## config.mk

```make
export PLATFORM = asap7
export DESIGN_NAME = button_conditioner
export DESIGN_NICKNAME = d
export VERILOG_FILES = /design/src/rtl/button_conditioner.sv
export SDC_FILE = /design/constraint.sdc
export NUM_CORES = 1
export LEC_CHECK = 0
export BUFFER_PORTS_ARGS = -buffer_cell BUFx2_ASAP7_75t_R
export CAP_MARGIN = 0
export CORE_UTILIZATION = 29
export CORNER = WC
export DETAILED_ROUTE_END_ITERATION = 6
export GPL_TIMING_DRIVEN = 1
export SETUP_SLACK_MARGIN = 40.0
export SYNTH_ARGS = -nofsm -noshare
export SYNTH_HDL_FRONTEND = slang
export SYNTH_SLANG_ARGS = --single-unit
```

## constraint.sdc

```tcl
# times in ps, capacitances in fF
create_clock -name Clk_in -period 1280 [get_ports Clk_in]
set_input_delay 128 -clock Clk_in [delete_from_list [all_inputs] [get_ports Clk_in]]
set_output_delay 128 -clock Clk_in [all_outputs]
set_load 2 [all_outputs]
```

## src/rtl/button_conditioner.sv

```systemverilog
// Button front end: 2-flop sync, shared sample divider, per-channel
// debounce, press pulses and optional auto-repeat on held channels.
module button_conditioner #(
    parameter int                 N_BTN        = 7,
    parameter int                 SAMPLE_DIV   = 50000,
    parameter int                 DB_SAMPLES   = 10,
    parameter logic [N_BTN-1:0]   REPEAT_MASK  = 7'b0000010,
    parameter int                 REPEAT_DELAY = 500,
    parameter int                 REPEAT_RATE  = 100
) (
    input  logic             Clk_in,
    input  logic             Clr,
    input  logic [N_BTN-1:0] btn_raw,
    output logic [N_BTN-1:0] btn_level,
    output logic [N_BTN-1:0] btn_pulse,
    output logic             tick
);

    localparam int DIV_W = $clog2(SAMPLE_DIV);
    localparam int DB_W  = $clog2(DB_SAMPLES + 1);
    localparam int REP_W = $clog2(REPEAT_DELAY + 1);

    localparam logic [DIV_W-1:0] DIV_LAST = DIV_W'(SAMPLE_DIV - 1);
    localparam logic [DB_W-1:0]  DB_LAST  = DB_W'(DB_SAMPLES - 1);
    localparam logic [REP_W-1:0] REP_LAST = REP_W'(REPEAT_DELAY - 1);
    localparam logic [REP_W-1:0] REP_LOAD = REP_W'(REPEAT_DELAY - REPEAT_RATE);

    logic [N_BTN-1:0] sync1_q;
    logic [N_BTN-1:0] sync2_q;
    logic [DIV_W-1:0] div_q, div_d;
    logic [N_BTN-1:0] level_q, level_d;
    logic [N_BTN-1:0] pulse_q, pulse_d;
    logic [DB_W-1:0]  db_cnt_q  [N_BTN];
    logic [DB_W-1:0]  db_cnt_d  [N_BTN];
    logic [REP_W-1:0] rep_cnt_q [N_BTN];
    logic [REP_W-1:0] rep_cnt_d [N_BTN];

    assign tick      = (div_q == DIV_LAST);
    assign btn_level = level_q;
    assign btn_pulse = pulse_q;

    always_comb begin
        div_d     = tick ? '0 : div_q + 1'b1;
        level_d   = level_q;
        pulse_d   = '0;
        db_cnt_d  = db_cnt_q;
        rep_cnt_d = rep_cnt_q;
        for (int i = 0; i < N_BTN; i++) begin
            if (tick) begin
                if (sync2_q[i] != level_q[i]) begin
                    if (db_cnt_q[i] == DB_LAST) begin
                        level_d[i]  = sync2_q[i];
                        db_cnt_d[i] = '0;
                    end else begin
                        db_cnt_d[i] = db_cnt_q[i] + 1'b1;
                    end
                end else begin
                    db_cnt_d[i] = '0;
                end
                // A release on the same tick suppresses any repeat.
                if (REPEAT_MASK[i]) begin
                    if (level_q[i] && level_d[i]) begin
                        if (rep_cnt_q[i] == REP_LAST) begin
                            pulse_d[i]   = 1'b1;
                            rep_cnt_d[i] = REP_LOAD;
                        end else begin
                            rep_cnt_d[i] = rep_cnt_q[i] + 1'b1;
                        end
                    end else begin
                        rep_cnt_d[i] = '0;
                    end
                end
            end
            if (!level_q[i] && level_d[i]) begin
                pulse_d[i] = 1'b1;
            end
        end
    end

    always_ff @(posedge Clk_in) begin
        if (!Clr) begin
            sync1_q   <= '0;
            sync2_q   <= '0;
            div_q     <= '0;
            level_q   <= '0;
            pulse_q   <= '0;
            db_cnt_q  <= '{default: '0};
            rep_cnt_q <= '{default: '0};
        end else begin
            sync1_q   <= btn_raw;
            sync2_q   <= sync1_q;
            div_q     <= div_d;
            level_q   <= level_d;
            pulse_q   <= pulse_d;
            db_cnt_q  <= db_cnt_d;
            rep_cnt_q <= rep_cnt_d;
        end
    end

endmodule

```

## asap7_excerpts/config.mk

```make
# Some lines of asap7/config.mk
# A value set with ?= is a default, which the design's own settings replace.
export DONT_USE_CELLS          = *x1p*_ASAP7* *xp*_ASAP7*
export DONT_USE_CELLS          += SDF* ICG*
export IO_PLACER_H             ?= M4
export IO_PLACER_V             ?= M5
export PLACE_DENSITY ?= 0.60
export MIN_ROUTING_LAYER       ?= M2
export MIN_CLK_ROUTING_LAYER   ?= M4
export MAX_ROUTING_LAYER       ?= M7
```

## asap7_excerpts/tech.lef

```lef
# Some lines of asap7/lef/asap7_tech_1x_201209.lef
LAYER M1
  TYPE ROUTING ;
  DIRECTION VERTICAL ;
  PITCH 0.036 ;
  WIDTH 0.018 ;
END M1
LAYER M2
  TYPE ROUTING ;
  DIRECTION HORIZONTAL ;
  WIDTH 0.018 ;
  PITCH 0.045 0.036 ;
END M2
LAYER M3
  TYPE ROUTING ;
  DIRECTION VERTICAL ;
  PITCH 0.036 ;
  WIDTH 0.018 ;
END M3
LAYER M4
  TYPE ROUTING ;
  DIRECTION HORIZONTAL ;
  PITCH 0.048 ;
  WIDTH 0.024 ;
END M4
LAYER M5
  TYPE ROUTING ;
  DIRECTION VERTICAL ;
  PITCH 0.048 ;
  WIDTH 0.024 ;
END M5
LAYER M6
  TYPE ROUTING ;
  DIRECTION HORIZONTAL ;
  PITCH 0.064 ;
  WIDTH 0.032 ;
END M6
LAYER M7
  TYPE ROUTING ;
  DIRECTION VERTICAL ;
  PITCH 0.064 ;
  WIDTH 0.032 ;
  TYPE ROUTING ;
  DIRECTION VERTICAL ;
END M7
# Some lines of asap7/lef/asap7sc7p5t_28_R_1x_220121a.lef
SITE asap7sc7p5t
  CLASS CORE ;
  SIZE 0.054 BY 0.270 ;
END asap7sc7p5t
```

## asap7_excerpts/setRC.tcl

```tcl
# Some lines of asap7/setRC.tcl
# Resistance in kohm and capacitance in fF, per um of wire. Final timing uses extracted values instead.
set_layer_rc -layer M2 -resistance 4.62311E-02 -capacitance 1.84542E-01
set_layer_rc -layer M3 -resistance 3.63251E-02 -capacitance 1.53955E-01
set_layer_rc -layer M4 -resistance 2.03083E-02 -capacitance 1.89434E-01
set_layer_rc -layer M5 -resistance 1.93005E-02 -capacitance 1.71593E-01
set_layer_rc -layer M6 -resistance 1.18619E-02 -capacitance 1.76146E-01
set_layer_rc -layer M7 -resistance 1.25311E-02 -capacitance 1.47030E-01
set_wire_rc -signal -resistance 3.23151E-02 -capacitance 1.73323E-01
set_wire_rc -clock -resistance 5.13971E-02 -capacitance 1.44549E-01
```

## asap7_excerpts/cells.lib

```liberty
/* An excerpt, not the whole library; the values are those that the flow read. It holds, for a
   selection of cell families, the type with the most total area after synthesis (run 1). It also
   covers part of the worst setup path after synthesis (run 1). Delay tables are given for some arcs
   of that path, cut to the rows and columns near its slews and loads. Where several tables fit an
   arc's edges, the slowest sets its delay; tables that set no delay on this path are left out. All
   files have the units and conditions of the first. Everything else is left out. */
/* asap7/lib/NLDM/asap7sc7p5t_INVBUF_RVT_SS_nldm_220122.lib.gz */
library (asap7sc7p5t_INVBUF_RVT_SS_nldm_211120) {
  delay_model : table_lookup;
  capacitive_load_unit (1,ff);
  leakage_power_unit : "1pW";
  time_unit : "1ps";
  voltage_unit : "1V";
  input_threshold_pct_fall : 50;
  input_threshold_pct_rise : 50;
  nom_temperature : 100;
  nom_voltage : 0.63;
  output_threshold_pct_fall : 50;
  output_threshold_pct_rise : 50;
  slew_lower_threshold_pct_fall : 10;
  slew_lower_threshold_pct_rise : 10;
  slew_upper_threshold_pct_fall : 90;
  slew_upper_threshold_pct_rise : 90;
  operating_conditions (PVT_0P63V_100C) {
    process : 1;
    temperature : 100;
    voltage : 0.63;
  }
  lu_table_template (delay_template_7x7_x1) {
    variable_1 : input_net_transition;
    variable_2 : total_output_net_capacitance;
  }
  cell (BUFx12f_ASAP7_75t_R) {
    area : 0.26244;
    pin (Y) {
      direction : output;
      function : "A";
      timing () {
        related_pin : "A";
        timing_sense : positive_unate;
        timing_type : combinational;
        cell_fall (delay_template_7x7_x1) {
          index_1 ("40, 80, 160");
          index_2 ("5.76, 11.52");
          values ( \
            "35.9052, 39.4659", \
            "45.8674, 49.6192", \
            "59.0847, 63.2252" \
          );
        }
      }
    }
    pin (A) {
      direction : input;
      capacitance : 2.17579;
    }
  }
  cell (BUFx6f_ASAP7_75t_R) {
    area : 0.1458;
    leakage_power () {
      value : 5657.71;
    }
    pin (Y) {
      direction : output;
      function : "A";
    }
    pin (A) {
      direction : input;
      capacitance : 1.11924;
    }
  }
  cell (INVx1_ASAP7_75t_R) {
    area : 0.04374;
    leakage_power () {
      value : 707.158;
    }
    pin (Y) {
      direction : output;
      function : "!A";
    }
    pin (A) {
      direction : input;
      capacitance : 0.578766;
    }
  }
}
/* asap7/lib/NLDM/asap7sc7p5t_OA_RVT_SS_nldm_211120.lib.gz */
library (asap7sc7p5t_OA_RVT_SS_nldm_211120) {
  lu_table_template (delay_template_7x7_x1) {
    variable_1 : input_net_transition;
    variable_2 : total_output_net_capacitance;
  }
  cell (OA211x2_ASAP7_75t_R) {
    area : 0.11664;
    pin (Y) {
      direction : output;
      function : "(A1 * B * C) + (A2 * B * C)";
      timing () {
        related_pin : "C";
        timing_sense : positive_unate;
        timing_type : combinational;
        when : "(A1 * !A2 * B)";
        cell_rise (delay_template_7x7_x1) {
          index_1 ("10, 20, 40");
          index_2 ("1.44, 2.88");
          values ( \
            "40.7108, 47.2193", \
            "42.9382, 49.4566", \
            "46.8606, 53.3155" \
          );
        }
      }
    }
    pin (A1) {
      direction : input;
      capacitance : 0.452518;
    }
    pin (A2) {
      direction : input;
      capacitance : 0.481403;
    }
    pin (B) {
      direction : input;
      capacitance : 0.364942;
    }
    pin (C) {
      direction : input;
      capacitance : 0.375156;
    }
  }
  cell (OA21x2_ASAP7_75t_R) {
    area : 0.10206;
    leakage_power () {
      value : 2495.68;
    }
    pin (Y) {
      direction : output;
      function : "(A1 * B) + (A2 * B)";
    }
    pin (A1) {
      direction : input;
      capacitance : 0.513005;
    }
    pin (A2) {
      direction : input;
      capacitance : 0.542924;
    }
    pin (B) {
      direction : input;
      capacitance : 0.531608;
    }
  }
}
/* asap7/lib/NLDM/asap7sc7p5t_SEQ_RVT_SS_nldm_220123.lib */
library (asap7sc7p5t_SEQ_RVT_SS_nldm_220123) {
  lu_table_template (delay_template_7x7) {
    variable_1 : input_net_transition;
    variable_2 : total_output_net_capacitance;
  }
  cell (DFFHQNx1_ASAP7_75t_R) {
    area : 0.2916;
    leakage_power () {
      value : 3148.24;
    }
    pin (QN) {
      direction : output;
      function : "IQN";
      timing () {
        related_pin : "CLK";
        timing_sense : non_unate;
        timing_type : rising_edge;
        cell_fall (delay_template_7x7) {
          index_1 ("5, 10");
          index_2 ("2.88, 5.76, 11.52");
          values ( \
            "90.3294, 109.369, 140.568", \
            "92.1511, 111.196, 142.39" \
          );
        }
      }
    }
    pin (CLK) {
      direction : input;
      capacitance : 0.446638;
    }
    pin (D) {
      direction : input;
      capacitance : 0.524726;
    }
    ff (IQN,IQNN) {
      clocked_on : "CLK";
      next_state : "!D";
    }
  }
}
/* asap7/lib/NLDM/asap7sc7p5t_SIMPLE_RVT_SS_nldm_211120.lib.gz */
library (asap7sc7p5t_SIMPLE_RVT_SS_nldm_211120) {
  lu_table_template (delay_template_7x7_x1) {
    variable_1 : input_net_transition;
    variable_2 : total_output_net_capacitance;
  }
  cell (AND2x2_ASAP7_75t_R) {
    area : 0.08748;
    leakage_power () {
      value : 2258.46;
    }
    pin (Y) {
      direction : output;
      function : "(A * B)";
    }
    pin (A) {
      direction : input;
      capacitance : 0.447496;
    }
    pin (B) {
      direction : input;
      capacitance : 0.490388;
    }
  }
  cell (OR3x2_ASAP7_75t_R) {
    area : 0.10206;
    pin (Y) {
      direction : output;
      function : "(A) + (B) + (C)";
      timing () {
        related_pin : "C";
        timing_sense : positive_unate;
        timing_type : combinational;
        cell_fall (delay_template_7x7_x1) {
          index_1 ("10, 20, 40, 80");
          index_2 ("2.88, 5.76, 11.52, 23.04");
          values ( \
            "61.8733, 71.9907, 88.7301, 118.362", \
            "63.8102, 73.986, 90.7058, 120.346", \
            "67.4627, 77.6124, 94.3507, 123.998", \
            "74.1818, 84.3856, 101.16, 130.824" \
          );
        }
      }
    }
    pin (A) {
      direction : input;
      capacitance : 0.54974;
    }
    pin (B) {
      direction : input;
      capacitance : 0.50876;
    }
    pin (C) {
      direction : input;
      capacitance : 0.538296;
    }
  }
  cell (OR5x1_ASAP7_75t_R) {
    area : 0.11664;
    pin (Y) {
      direction : output;
      function : "(A) + (B) + (C) + (D) + (E)";
      timing () {
        related_pin : "C";
        timing_sense : positive_unate;
        timing_type : combinational;
        cell_fall (delay_template_7x7_x1) {
          index_1 ("10, 20, 40");
          index_2 ("1.44, 2.88, 5.76");
          values ( \
            "75.3588, 86.5638, 104.606", \
            "77.1945, 88.3659, 106.487", \
            "80.5999, 91.7795, 109.844" \
          );
        }
      }
    }
    pin (A) {
      direction : input;
      capacitance : 0.483058;
    }
    pin (B) {
      direction : input;
      capacitance : 0.434739;
    }
    pin (C) {
      direction : input;
      capacitance : 0.433194;
    }
    pin (D) {
      direction : input;
      capacitance : 0.434474;
    }
    pin (E) {
      direction : input;
      capacitance : 0.47167;
    }
  }
}
```

Word-level counts from Yosys, hierarchy flattened
Index checks and enable logic that the tools add are counted.

storage, ports and cells
  output and inout bits = 15
  register bits after elaboration = 81
  bits of input ports = 9

operators by class
  add/subtract/negate cells = 9
  eq/ne operators = 16
  bitwise logic cells = 1
  reductions and logical operators = 16
  muxes and demuxes = 48

operators with widths
  kind                   count
  $mux 4                 14
  $mux 1                 32
  $add 4x1->4 const B    7
  $eq 4x4->1 const B     7
  $mux 9                 2
  $add 16x1->16 const B  1
  $eq 16x16->1 const B   1
  $add 9x1->9 const B    1
  $eq 9x9->1 const B     1
  $logic_and 1x1->1      8
  $logic_not 1->1        7
  $ne 1x1->1             7
  $reduce_or 2->1        1
  $not 1->1              1

Logic depth before layout (Yosys ltp)
Gate-level depths: netlist (run 1).

  word-level depth = 8
  depth in mapped cells = 8

Worst setup path after synthesis (run 1)
OpenSTA, ideal clock, no wires.

  path type = register -> register
  start = reg div_q[8]
  end = reg rep_cnt_q[46] (netlist name)
  path slack = 834.8 ps
  data required time = 1,253.2 ps
  path buffers = 2
  arrival = 418.3 ps
  stages on the path, launching flop included = 8
  cell sequence = DFFHQNx1 OR2x2 OR5x1 OR3x2 BUFx12f OAI21x1 OA211x2 BUFx6f

between the ends
  longest elaborated chain between the ends = 1

ends and longest elaborated chain
  element                 RTL line  source
  from (decl)             30        logic [DIV_W-1:0] div_q, div_d;
  from (signal assigned)  92        div_q <= div_d;
  $eq 16x16->1            38        assign tick = (div_q == DIV_LAST);
  to (signal assigned)    96        rep_cnt_q <= rep_cnt_d;
  to (decl)               35        logic [REP_W-1:0] rep_cnt_q [N_BTN];

No other way between the ends.
A chain may end at the register's enable or synchronous reset.

Worst setup path in the final report (run 1)
  start = reg div_q[4]
  end = out tick

between the ends
  longest elaborated chain between the ends = 1

ends and longest elaborated chain
  element       RTL line  source
  $eq 16x16->1  38
  to (decl)     16        output logic tick

No other way between the ends.

Use of the excerpt's cells after synthesis (run 1)
instances and area
  cell type         count  area of all instances (um^2)
  DFFHQNx1          81     23.620
  OA21x2            42     4.287
  INVx1             70     3.062
  OA211x2           25     2.916
  AND2x2            32     2.799
  BUFx6f            14     2.041
  BUFx12f           1      0.262
  OR5x1             2      0.233
  OR3x2             1      0.102
  other types (20)  189    18.750
  total             457    58.072

Slew, load and delay along the worst setup path after synthesis (run 1)
OpenSTA, ideal clock, no wires.

launch
  path type = register -> register
  clock arrival at the launching flip-flop = 0.0 ps

arcs
  cell type  timing arc  edges         slew at the input (ps)  load capacitance (fF)  cell delay (ps)
  DFFHQNx1   CLK to QN   rise to fall  0.0                     3.40                   92.0
  OR2x2      A to Y      fall to fall  59.8                    0.94                   46.3
  OR5x1      C to Y      fall to fall  16.2                    1.54                   77.3
  OR3x2      C to Y      fall to fall  35.5                    6.55                   79.1
  BUFx12f    A to Y      fall to fall  48.8                    10.04                  40.8
  OAI21x1    A2 to Y     fall to rise  17.7                    0.38                   16.1
  OA211x2    C to Y      rise to rise  31.0                    1.12                   43.7
  BUFx6f     A to Y      rise to rise  20.4                    0.52                   23.1

end of the path
  arrival = 418.3 ps
  data required time = 1,253.2 ps
  path slack = 834.8 ps

==> flow_metrics.env, run 1 <==
export IMPL_drt_m2_wl_um=380
export IMPL_dieArea_um2=261
export IMPL_yosysUniqueCellTypes=29
export IMPL_cts_tree="done"
export IMPL_r2r_slack_ps=758
export IMPL_clk_latency_ps=96
export IMPL_p_int_uw=90.3
export IMPL_tightestPinTransition_ps=269
export IMPL_gp_congestion=0.544
export IMPL_fmax_ghz=1.66
export IMPL_grt_pass1_vias=3558
export IMPL_synthArstFlopShare=0
export IMPL_setup_viol=0
export IMPL_synth_area_top_cells="DFFHQNx1 41%, OA21x2 7.4%, INVx1 5.3%, OA211x2 5.0%, AND2x2 4.8%"
export IMPL_hold_depth=2
export IMPL_clock_skew_ps=7.63
export IMPL_critPathKind="reg -> out"
export IMPL_post_dp_hpwl_um=629
export IMPL_cts_htree_levels=3
export IMPL_vias_per_cell=6.51
export IMPL_drc_errors=0
export IMPL_drt_wl_total_um=923
export IMPL_fill_cells=862
export IMPL_r2r_start="div_q[4]"
export IMPL_core_um2=198
export IMPL_hold_viol=0
export IMPL_timing_rr_end="db_cnt_q[26]"
export IMPL_postCtsResizedCells=0
export IMPL_core_rowCount=52
export IMPL_port_buffers=23
export IMPL_holdCritPathClass="in -> reg"
export IMPL_setup_tns_ps=0
export IMPL_yosysSeqAreaShare=0.407
export IMPL_p_sw_uw=22.6
export IMPL_seqPwrFrac=0.526
export IMPL_ys_warn_count=1
export IMPL_period_needed_ps=602
export IMPL_required_ps=1152
export IMPL_ys_ff_latch=81
export IMPL_slew_headroom=0.159
export IMPL_ctsHoldBuffers=0
export IMPL_gr_total_overflow=0
export IMPL_crit_path_start_kind="register"
export IMPL_rsz0062_at_grt="false"
export IMPL_switching_share=0.199
export IMPL_cts_setup_buffers=0
export IMPL_slew_violations=0
export IMPL_ios=24
export IMPL_whs_ps=57.5
export IMPL_crit_start="div_q[4]"
export IMPL_wl_m3_um=459
export IMPL_pwr_share_comb=0.039
export IMPL_power_uw=114
export IMPL_layout_drive_gt1_share=0.364
export IMPL_irDropWorstVdd_mv=0.471
export IMPL_min_to="sync1_q[2]"
export IMPL_syn_nets=466
export IMPL_synth_area_per_cell_um2=0.127
export IMPL_dpl_cell_area_um2=59.1
export IMPL_clkSinkCount=81
export IMPL_dominantRegCellSynth="DFFHQNx1"
export IMPL_r2r_cells=6
export IMPL_wl_m4_um=60
export IMPL_dr_pass1_iters=4
export IMPL_yosysTopAreaCellShare=0.407
export IMPL_num_vias=3695
export IMPL_globalRouteTotalUtil=0.0448
export IMPL_fp_dieW_um=16.2
export IMPL_clk_pin_slew_ps=39
export IMPL_cts_made_buffers=9
export IMPL_finalNetCount=468
export IMPL_diodes=0
export IMPL_die_h_um=16.2
export IMPL_clock_path_buffers=2
export IMPL_netlist_area_um2=58.1
export IMPL_ant_nets=0
export IMPL_yosys_area_top_type="DFFHQNx1"
export IMPL_endpoint_kind="primary output"
export IMPL_cp_max_fo=11
export IMPL_drt_initial_drc_count=89
export IMPL_fin_crit_sh=0.470
export IMPL_area_growth_pct=6.03
export IMPL_critical_path_arrival_ps=474
export IMPL_syn_inst=457
export IMPL_design_area_um2=61.6
export IMPL_root_buffer="BUFx4"
export IMPL_max_cap_violations=0
export IMPL_p_leak_uw=0.828
export IMPL_grt_pass1_wl_um=1550
export IMPL_worstHoldStart="btn_raw[2]"
export IMPL_powerDensity_nw_per_um2=1850
export IMPL_p_clk_frac=0.435
export IMPL_initial_utilization=0.293
export IMPL_run_status="completed"
export IMPL_wire_per_inst_um=1.63
export IMPL_grt_max_degree=42
power by group through the flow:
stage | Combinational (uW) | Sequential, uW | Clock [uW]
CTS | 4.48 | 59.9 | 50.2
detailed placement | 4.47 | 62.3 | 0
floorplan | 3.91 | 62.2 | 0
finish | 4.43 | 59.9 | 49.4
global route | 4.68 | 59.8 | 52.1
global placement | 4.43 | 62.3 | 0
Yosys cell counts, types with 2 or more instances:
master    instances
DFFHQNx1         81
INVx1            70
OA21x2           42
AND2x2           32
AND3x1           28
OA211x2          25
AND4x1           24
OR3x1            18
NAND2x1          17
OAI21x1          17
BUFx2            15
BUFx6f           14
OR2x2            11
AO21x1           10
XOR2x2           10
NOR2x1            8
AND5x1            7
AOI21x1           7
OR4x1             5
AND3x2            3
BUFx3             3
OR4x2             2
OR5x1             2
layout by cell type (no fill, tap or decap), types with 17 or more instances in the layout:
master | netlist | layout
AND4x1 | 24 | 24
INVx1 | 70 | 70
OA211x2 | 25 | 25
OAI21x1 | 17 | 17
BUFx2 | 15 | 27
AND3x1 | 28 | 28
OA21x2 | 42 | 42
NAND2x1 | 17 | 17
AND2x2 | 32 | 32
OR3x1 | 18 | 18
DFFHQNx1 | 81 | 81
final cells by class:
class                   instances  area [um^2]  share of cell area
clock inverters                 1       0.0729             0.00118
clock buffers                  15         2.39              0.0388
flip-flops and latches         81         23.6               0.384
multi-input cells             271         27.5               0.447
well taps                     104         3.03              0.0493
inverters                      70         3.06              0.0497
repair buffers                 26         1.90              0.0308
worst max-delay path: stages (launching register included):
cell and delay [ps]:
DFFHQNx1 114, AND2x2 42, AND5x1 64, AND3x1 40, BUFx2 65, BUFx2 53
how the worst max path moves through the flow:
stage,to,cells after the start
global placement,db_cnt_q[14],6
finish,tick,5
global route,tick,5
CTS,tick,5
detailed placement,db_cnt_q[14],6
floorplan,rep_cnt_q[46],7
sequential cells by signal (all words and copies together), names as in the netlist:
signal	cells
btn_level	7
btn_pulse	7
db_cnt_q	28
sync1_q	7
div_q	16
sync2_q	7
rep_cnt_q	9
per-stage QoR:
stage	worst slack (ps)	util	instances
CTS	673	0.311	568
global placement	771	0.299	552
global route	652	0.311	568
detailed placement	764	0.299	552
finish	678	0.311	568
floorplan	835	-	457
logic make-up (layout without fill, tap and decap cells):
| logic type | count (synthesis) | after routing | share of synthesized area |
|---|---|---|---|
| AND/OR/NAND/NOR | 158 | 158 | 0.252 |
| flip-flops | 81 | 81 | 0.407 |
| buffers and inverters | 105 | 112 | 0.120 |
| XOR/XNOR | 11 | 11 | 0.0306 |
| AO/OA/AOI/OAI | 102 | 102 | 0.191 |
per-layer routing:
metal  up-vias  part of all wire  GRT usage
M7           -                 0          0
M4          32             0.065     0.0213
M6           0                 0          0
M5           0             0.025     0.0106
M1        1538                 -          -
M3         161              0.50     0.0895
M2        1964              0.41     0.0970
Note: power is estimated with default switching activity, not from simulation.
==> run 2, diff against run 1 <==
- clock period: 1280 -> 500 ps (I/O delays scaled with it)
==> flow_metrics.env, run 2 (synthesis gave the netlist of run 1 again) <==
export IMPL_run_status="completed"
export IMPL_regMostFlops="db_cnt_q"
export IMPL_port_buffers=23
export IMPL_grt_pass1_vias=3541
export IMPL_ant_nets=0
export IMPL_initial_utilization=0.293
export IMPL_wl_m4_um=47
export IMPL_wl_m3_um=466
export IMPL_setup_viol=0
export IMPL_die_h_um=16.2
export IMPL_endpoint_kind="register"
export IMPL_fill_cells=906
export IMPL_cp_max_fo=41
export IMPL_clock_path_buffers=2
export IMPL_clk_latency_ps=93
export IMPL_layout_drive_gt1_share=0.393
export IMPL_clk_pin_slew_ps=36
export IMPL_rsz0062_at_grt="false"
export IMPL_dieArea_um2=261
export IMPL_clock_skew_ps=6.73
export IMPL_largestRegisters="db_cnt_q: 28 flops, div_q: 16 flops, rep_cnt_q: 9 flops"
export IMPL_crit_path_start_kind="register"
export IMPL_finalNonFillerCells=588
export IMPL_cts_htree_levels=3
export IMPL_grt_max_degree=42
export IMPL_p_int_uw=206
export IMPL_clkSinkCount=81
export IMPL_powerDensity_nw_per_um2=4170
export IMPL_required_ps=572
export IMPL_drt_m2_wl_um=387
export IMPL_drt_wl_total_um=924
export IMPL_holdCritPathClass="in -> reg"
export IMPL_gr_total_overflow=0
export IMPL_multi_input_area_um2=27.5
export IMPL_final_util=0.317
export IMPL_globalRouteTotalUtil=0.0441
export IMPL_core_rowCount=52
export IMPL_period_needed_ps=450
export IMPL_dr_pass1_iters=4
export IMPL_cts_made_buffers=9
export IMPL_tightestPinTransition_ps=177
export IMPL_gp_congestion=0.521
export IMPL_fmax_ghz=2.22
export IMPL_slew_violations=0
export IMPL_vias_per_cell=6.46
export IMPL_max_cap_violations=0
export IMPL_seqPwrFrac=0.583
export IMPL_critPathKind="reg -> reg"
export IMPL_crit_chain="BUFx3 -> OR2x2 -> OR5x1 -> OR3x2 -> BUFx16f -> OAI21x1 -> AND3x2"
export IMPL_finalNetCount=489
export IMPL_critical_path_arrival_ps=521
export IMPL_drc_errors=0
export IMPL_power_uw=262
export IMPL_layout_commonest_cell="DFFHQNx1"
export IMPL_p_sw_uw=55.0
export IMPL_p_clk_frac=0.371
export IMPL_setup_slack_ps=50.4
export IMPL_root_buffer="BUFx4"
export IMPL_irDropWorstVdd_mv=1.33
export IMPL_final_cell_mix="81 x DFFHQNx1, 70 x INVx1, 44 x BUFx2"
export IMPL_post_dp_hpwl_um=615
export IMPL_regArea_um2=23.6
export IMPL_pwr_share_comb=0.046
export IMPL_dp_slack_ps=59.0
export IMPL_p_leak_uw=0.859
export IMPL_fp_dieW_um=16.2
export IMPL_diodes=0
export IMPL_cts_tree="done"
export IMPL_drt_initial_drc_count=90
export IMPL_place_inst=554
export IMPL_setup_tns_ps=0
export IMPL_wire_per_inst_um=1.57
export IMPL_num_vias=3797
export IMPL_hold_viol=0
export IMPL_fin_crit_sh=0.899
export IMPL_grt_pass1_wl_um=1530
export IMPL_ios=24
export IMPL_area_growth_pct=8.19
export IMPL_core_um2=198
export IMPL_slowest_stage="DFFHQNx1"
export IMPL_slew_headroom=0.446
export IMPL_largest_reg_flops=28
export IMPL_switching_share=0.210
export IMPL_critPathMaxStageDelay_ps=90
==> run 2: cell types whose count changed in the layout (fill, tap and decap cells not counted), sizes merged <==
cell  delta
BUF     +20
==> run 2: per-stage QoR <==
stage               hold slack, ps  cell area, um^2
floorplan                     59.6             58.1
global placement              85.3             59.4
detailed placement            85.6             59.4
CTS                           4.70             62.5
global route                 0.307             62.8
finish                        8.10             62.8
==> run 2: worst paths after layout <==
check	slack (ps)	startpoint	cells past startpoint	end
setup / recovery	50	div_q[8]	7	rep_cnt_q[53]
hold / removal	8	btn_raw[0]	3	sync1_q[0]
setup reg to reg	50	div_q[8]	7	rep_cnt_q[53]
hold reg to reg	89	sync1_q[5]	2	sync2_q[5]
==> run 2: repair_timing <==
| action | CTS | global route |
|---|---|---|
| setup endpoints to repair | 1 | 30 |
| hold buffers | 7 | 1 |
| setup buffers | 11 | 0 |
| pin swaps | 0 | 0 |
| gates resized for setup | 3 | 7 |
| hold endpoints to repair | 7 | 1 |
==> run 2: routing by layer <==
metal / part of all wire / track usage / up-vias
M7: 0 / 0 / -
M6: 0 / 0 / 0
M5: 0.025 / 0.0156 / 0
M4: 0.051 / 0.0134 / 33
M3: 0.50 / 0.0892 / 126
M2: 0.42 / 0.0961 / 2058
M1: - / - / 1580
==> run 2: power groups by stage <==
stage	sequential, uW	combinational [uW]	clock [uW]
after floorplan	159	8.96	0
after global placement	159	10.5	0
after CTS	153	12.2	99.5
final	153	12.2	97.2
after detailed placement	159	10.6	0
after global routing	153	12.9	104
==> run 2: layout make-up <==
cell class              count  area share
well taps                 104      0.0483
clock buffers              14      0.0267
inverters                  70      0.0487
repair buffers             47      0.0613
multi-input cells         271       0.438
clock inverters             1     0.00116
flip-flops and latches     81       0.376
==> run 2: critical path, delay by kind of cell, from the launching register on <==
family	cells	cell delay (ps)
buf+inv	2	86
compound gates	1	24
simple gates	4	222
flops	1	90
==> run 3, diff against run 2 <==
- CORE_ASPECT_RATIO: default -> 1.1
==> flow_metrics.env, run 3 (synthesis gave the netlist of run 1 again) <==
export IMPL_run_status="completed"
export IMPL_layout_drive_gt1_share=0.405
export IMPL_design_area_um2=63.6
export IMPL_dieArea_um2=261
export IMPL_tightestPinTransition_ps=167
export IMPL_post_dp_hpwl_um=621
export IMPL_slowest_stage="DFFHQNx1"
export IMPL_crit_path_start_kind="register"
export IMPL_required_ps=573
export IMPL_cts_htree_levels=3
export IMPL_core_rowCount=54
export IMPL_regMostFlops="db_cnt_q"
export IMPL_critPathMaxStageDelay_ps=91
export IMPL_largestRegisters="db_cnt_q: 28 flops, div_q: 16 flops, rep_cnt_q: 9 flops"
export IMPL_path_buf_inv=2
export IMPL_grt_max_degree=48
export IMPL_drt_wl_total_um=948
export IMPL_p_leak_uw=0.873
export IMPL_critical_path_arrival_ps=526
export IMPL_final_cell_mix="81 x DFFHQNx1, 70 x INVx1, 47 x BUFx2"
export IMPL_wire_per_inst_um=1.58
export IMPL_clkSinkCount=81
export IMPL_clock_skew_ps=5.59
export IMPL_dr_pass1_iters=4
export IMPL_drt_initial_drc_count=96
export IMPL_endpoint_kind="register"
export IMPL_grt_pass1_wl_um=1540
export IMPL_cts_made_buffers=9
export IMPL_slew_headroom=0.478
export IMPL_slew_violations=0
export IMPL_root_buffer="BUFx4"
export IMPL_area_growth_pct=9.49
export IMPL_clk_pin_slew_ps=36
export IMPL_crit_chain="BUFx3 -> OR2x2 -> OR5x1 -> OR3x2 -> BUFx16f -> OAI21x1 -> AND3x2"
export IMPL_drc_errors=0
export IMPL_core_um2=196
export IMPL_num_vias=3816
export IMPL_irDropWorstVdd_mv=0.987
export IMPL_grt_pass1_vias=3555
export IMPL_fin_crit_sh=0.906
export IMPL_die_h_um=16.8
export IMPL_vias_per_cell=6.37
export IMPL_layout_commonest_cell="DFFHQNx1"
export IMPL_largest_reg_flops=28
export IMPL_clock_path_buffers=2
export IMPL_ios=24
export IMPL_fp_dieW_um=15.5
export IMPL_cp_max_fo=41
export IMPL_fmax_ghz=2.21
export IMPL_diodes=0
export IMPL_clk_latency_ps=93
export IMPL_globalRouteTotalUtil=0.0449
export IMPL_critPathKind="reg -> reg"
export IMPL_gr_total_overflow=0
export IMPL_ant_nets=0
export IMPL_dpl_cell_area_um2=59.6
export IMPL_max_cap_violations=0
export IMPL_powerDensity_nw_per_um2=4070
export IMPL_initial_utilization=0.296
export IMPL_cts_tree="done"
export IMPL_hold_viol=0
export IMPL_setup_tns_ps=0
export IMPL_rsz0062_at_grt="true"
export IMPL_holdCritPathClass="in -> reg"
export IMPL_gp_congestion=0.519
export IMPL_r2r_slack_ps=47
export IMPL_path_delay_family="simple AND/OR/NAND/NOR gates"
export IMPL_setup_viol=0
export IMPL_port_buffers=23
export IMPL_period_needed_ps=453
export IMPL_finalNetCount=495
-- run 3: per-stage QoR --
step	util	cells	total power [uW]	hold WS, ps	setup WS, ps
floorplan	-	457	168	59.6	54.8
global placement	0.304	559	170	85.3	57.9
detailed placement	0.304	559	170	85.6	55.2
CTS	0.319	592	261	4.78	36.7
global route	0.324	599	266	0.195	40.2
finish	0.324	599	259	8.37	47.2
-- run 3: final cells by class --
type                       count  area, um^2
clock buffer                  15        1.62
tap                          108        3.15
clock inverter                 1      0.0729
sequential                    81        23.6
fill                         909         132
inverter                      70        3.06
timing repair buffer          53        4.36
multi-input combinational    271        27.7
-- run 3: layer usage --
metal | up-vias | GRT usage | routed length, um
M5 | 0 | 0.0210 | 35
M7 | - | 0 | 0
M1 | 1593 | - | -
M4 | 29 | 0.0146 | 49
M2 | 2079 | 0.0969 | 405
M6 | 0 | 0 | 0
M3 | 115 | 0.0872 | 458
-- run 3: worst register-to-register path, stage by stage, from the launching register on --
cell and delay (ps):
DFFHQNx1 91, BUFx3 41, OR2x2 38, OR5x1 79
OR3x2 64, BUFx16f 44, OAI21x1 32, AND3x2 42
-- run 3: path summary, 6_finish.rpt --
kind,start,to,depth (start not counted)
worst min-delay path,btn_raw[5],sync1_q[5],3
worst min register to register,sync1_q[3],sync2_q[3],2
worst max-delay path,div_q[8],rep_cnt_q[53],7
worst max register to register,div_q[8],rep_cnt_q[53],7
-- run 3: report_power, final --
part	leakage, uW	internal (uW)	total (uW)	switching [uW]
clock	0.0277	44.0	93.7	49.6
combinational	0.638	5.96	12.3	5.66
sequential	0.207	152	153	0.771
total	0.873	202	259	56.1
-- run 3: repair_timing --
item,in CTS,in global routing
endpoints found under the setup margin,1,31
endpoints found under the hold margin,9,0
pin swaps,0,2
resized for setup,3,10
hold buffers,8,0
setup buffers,9,7
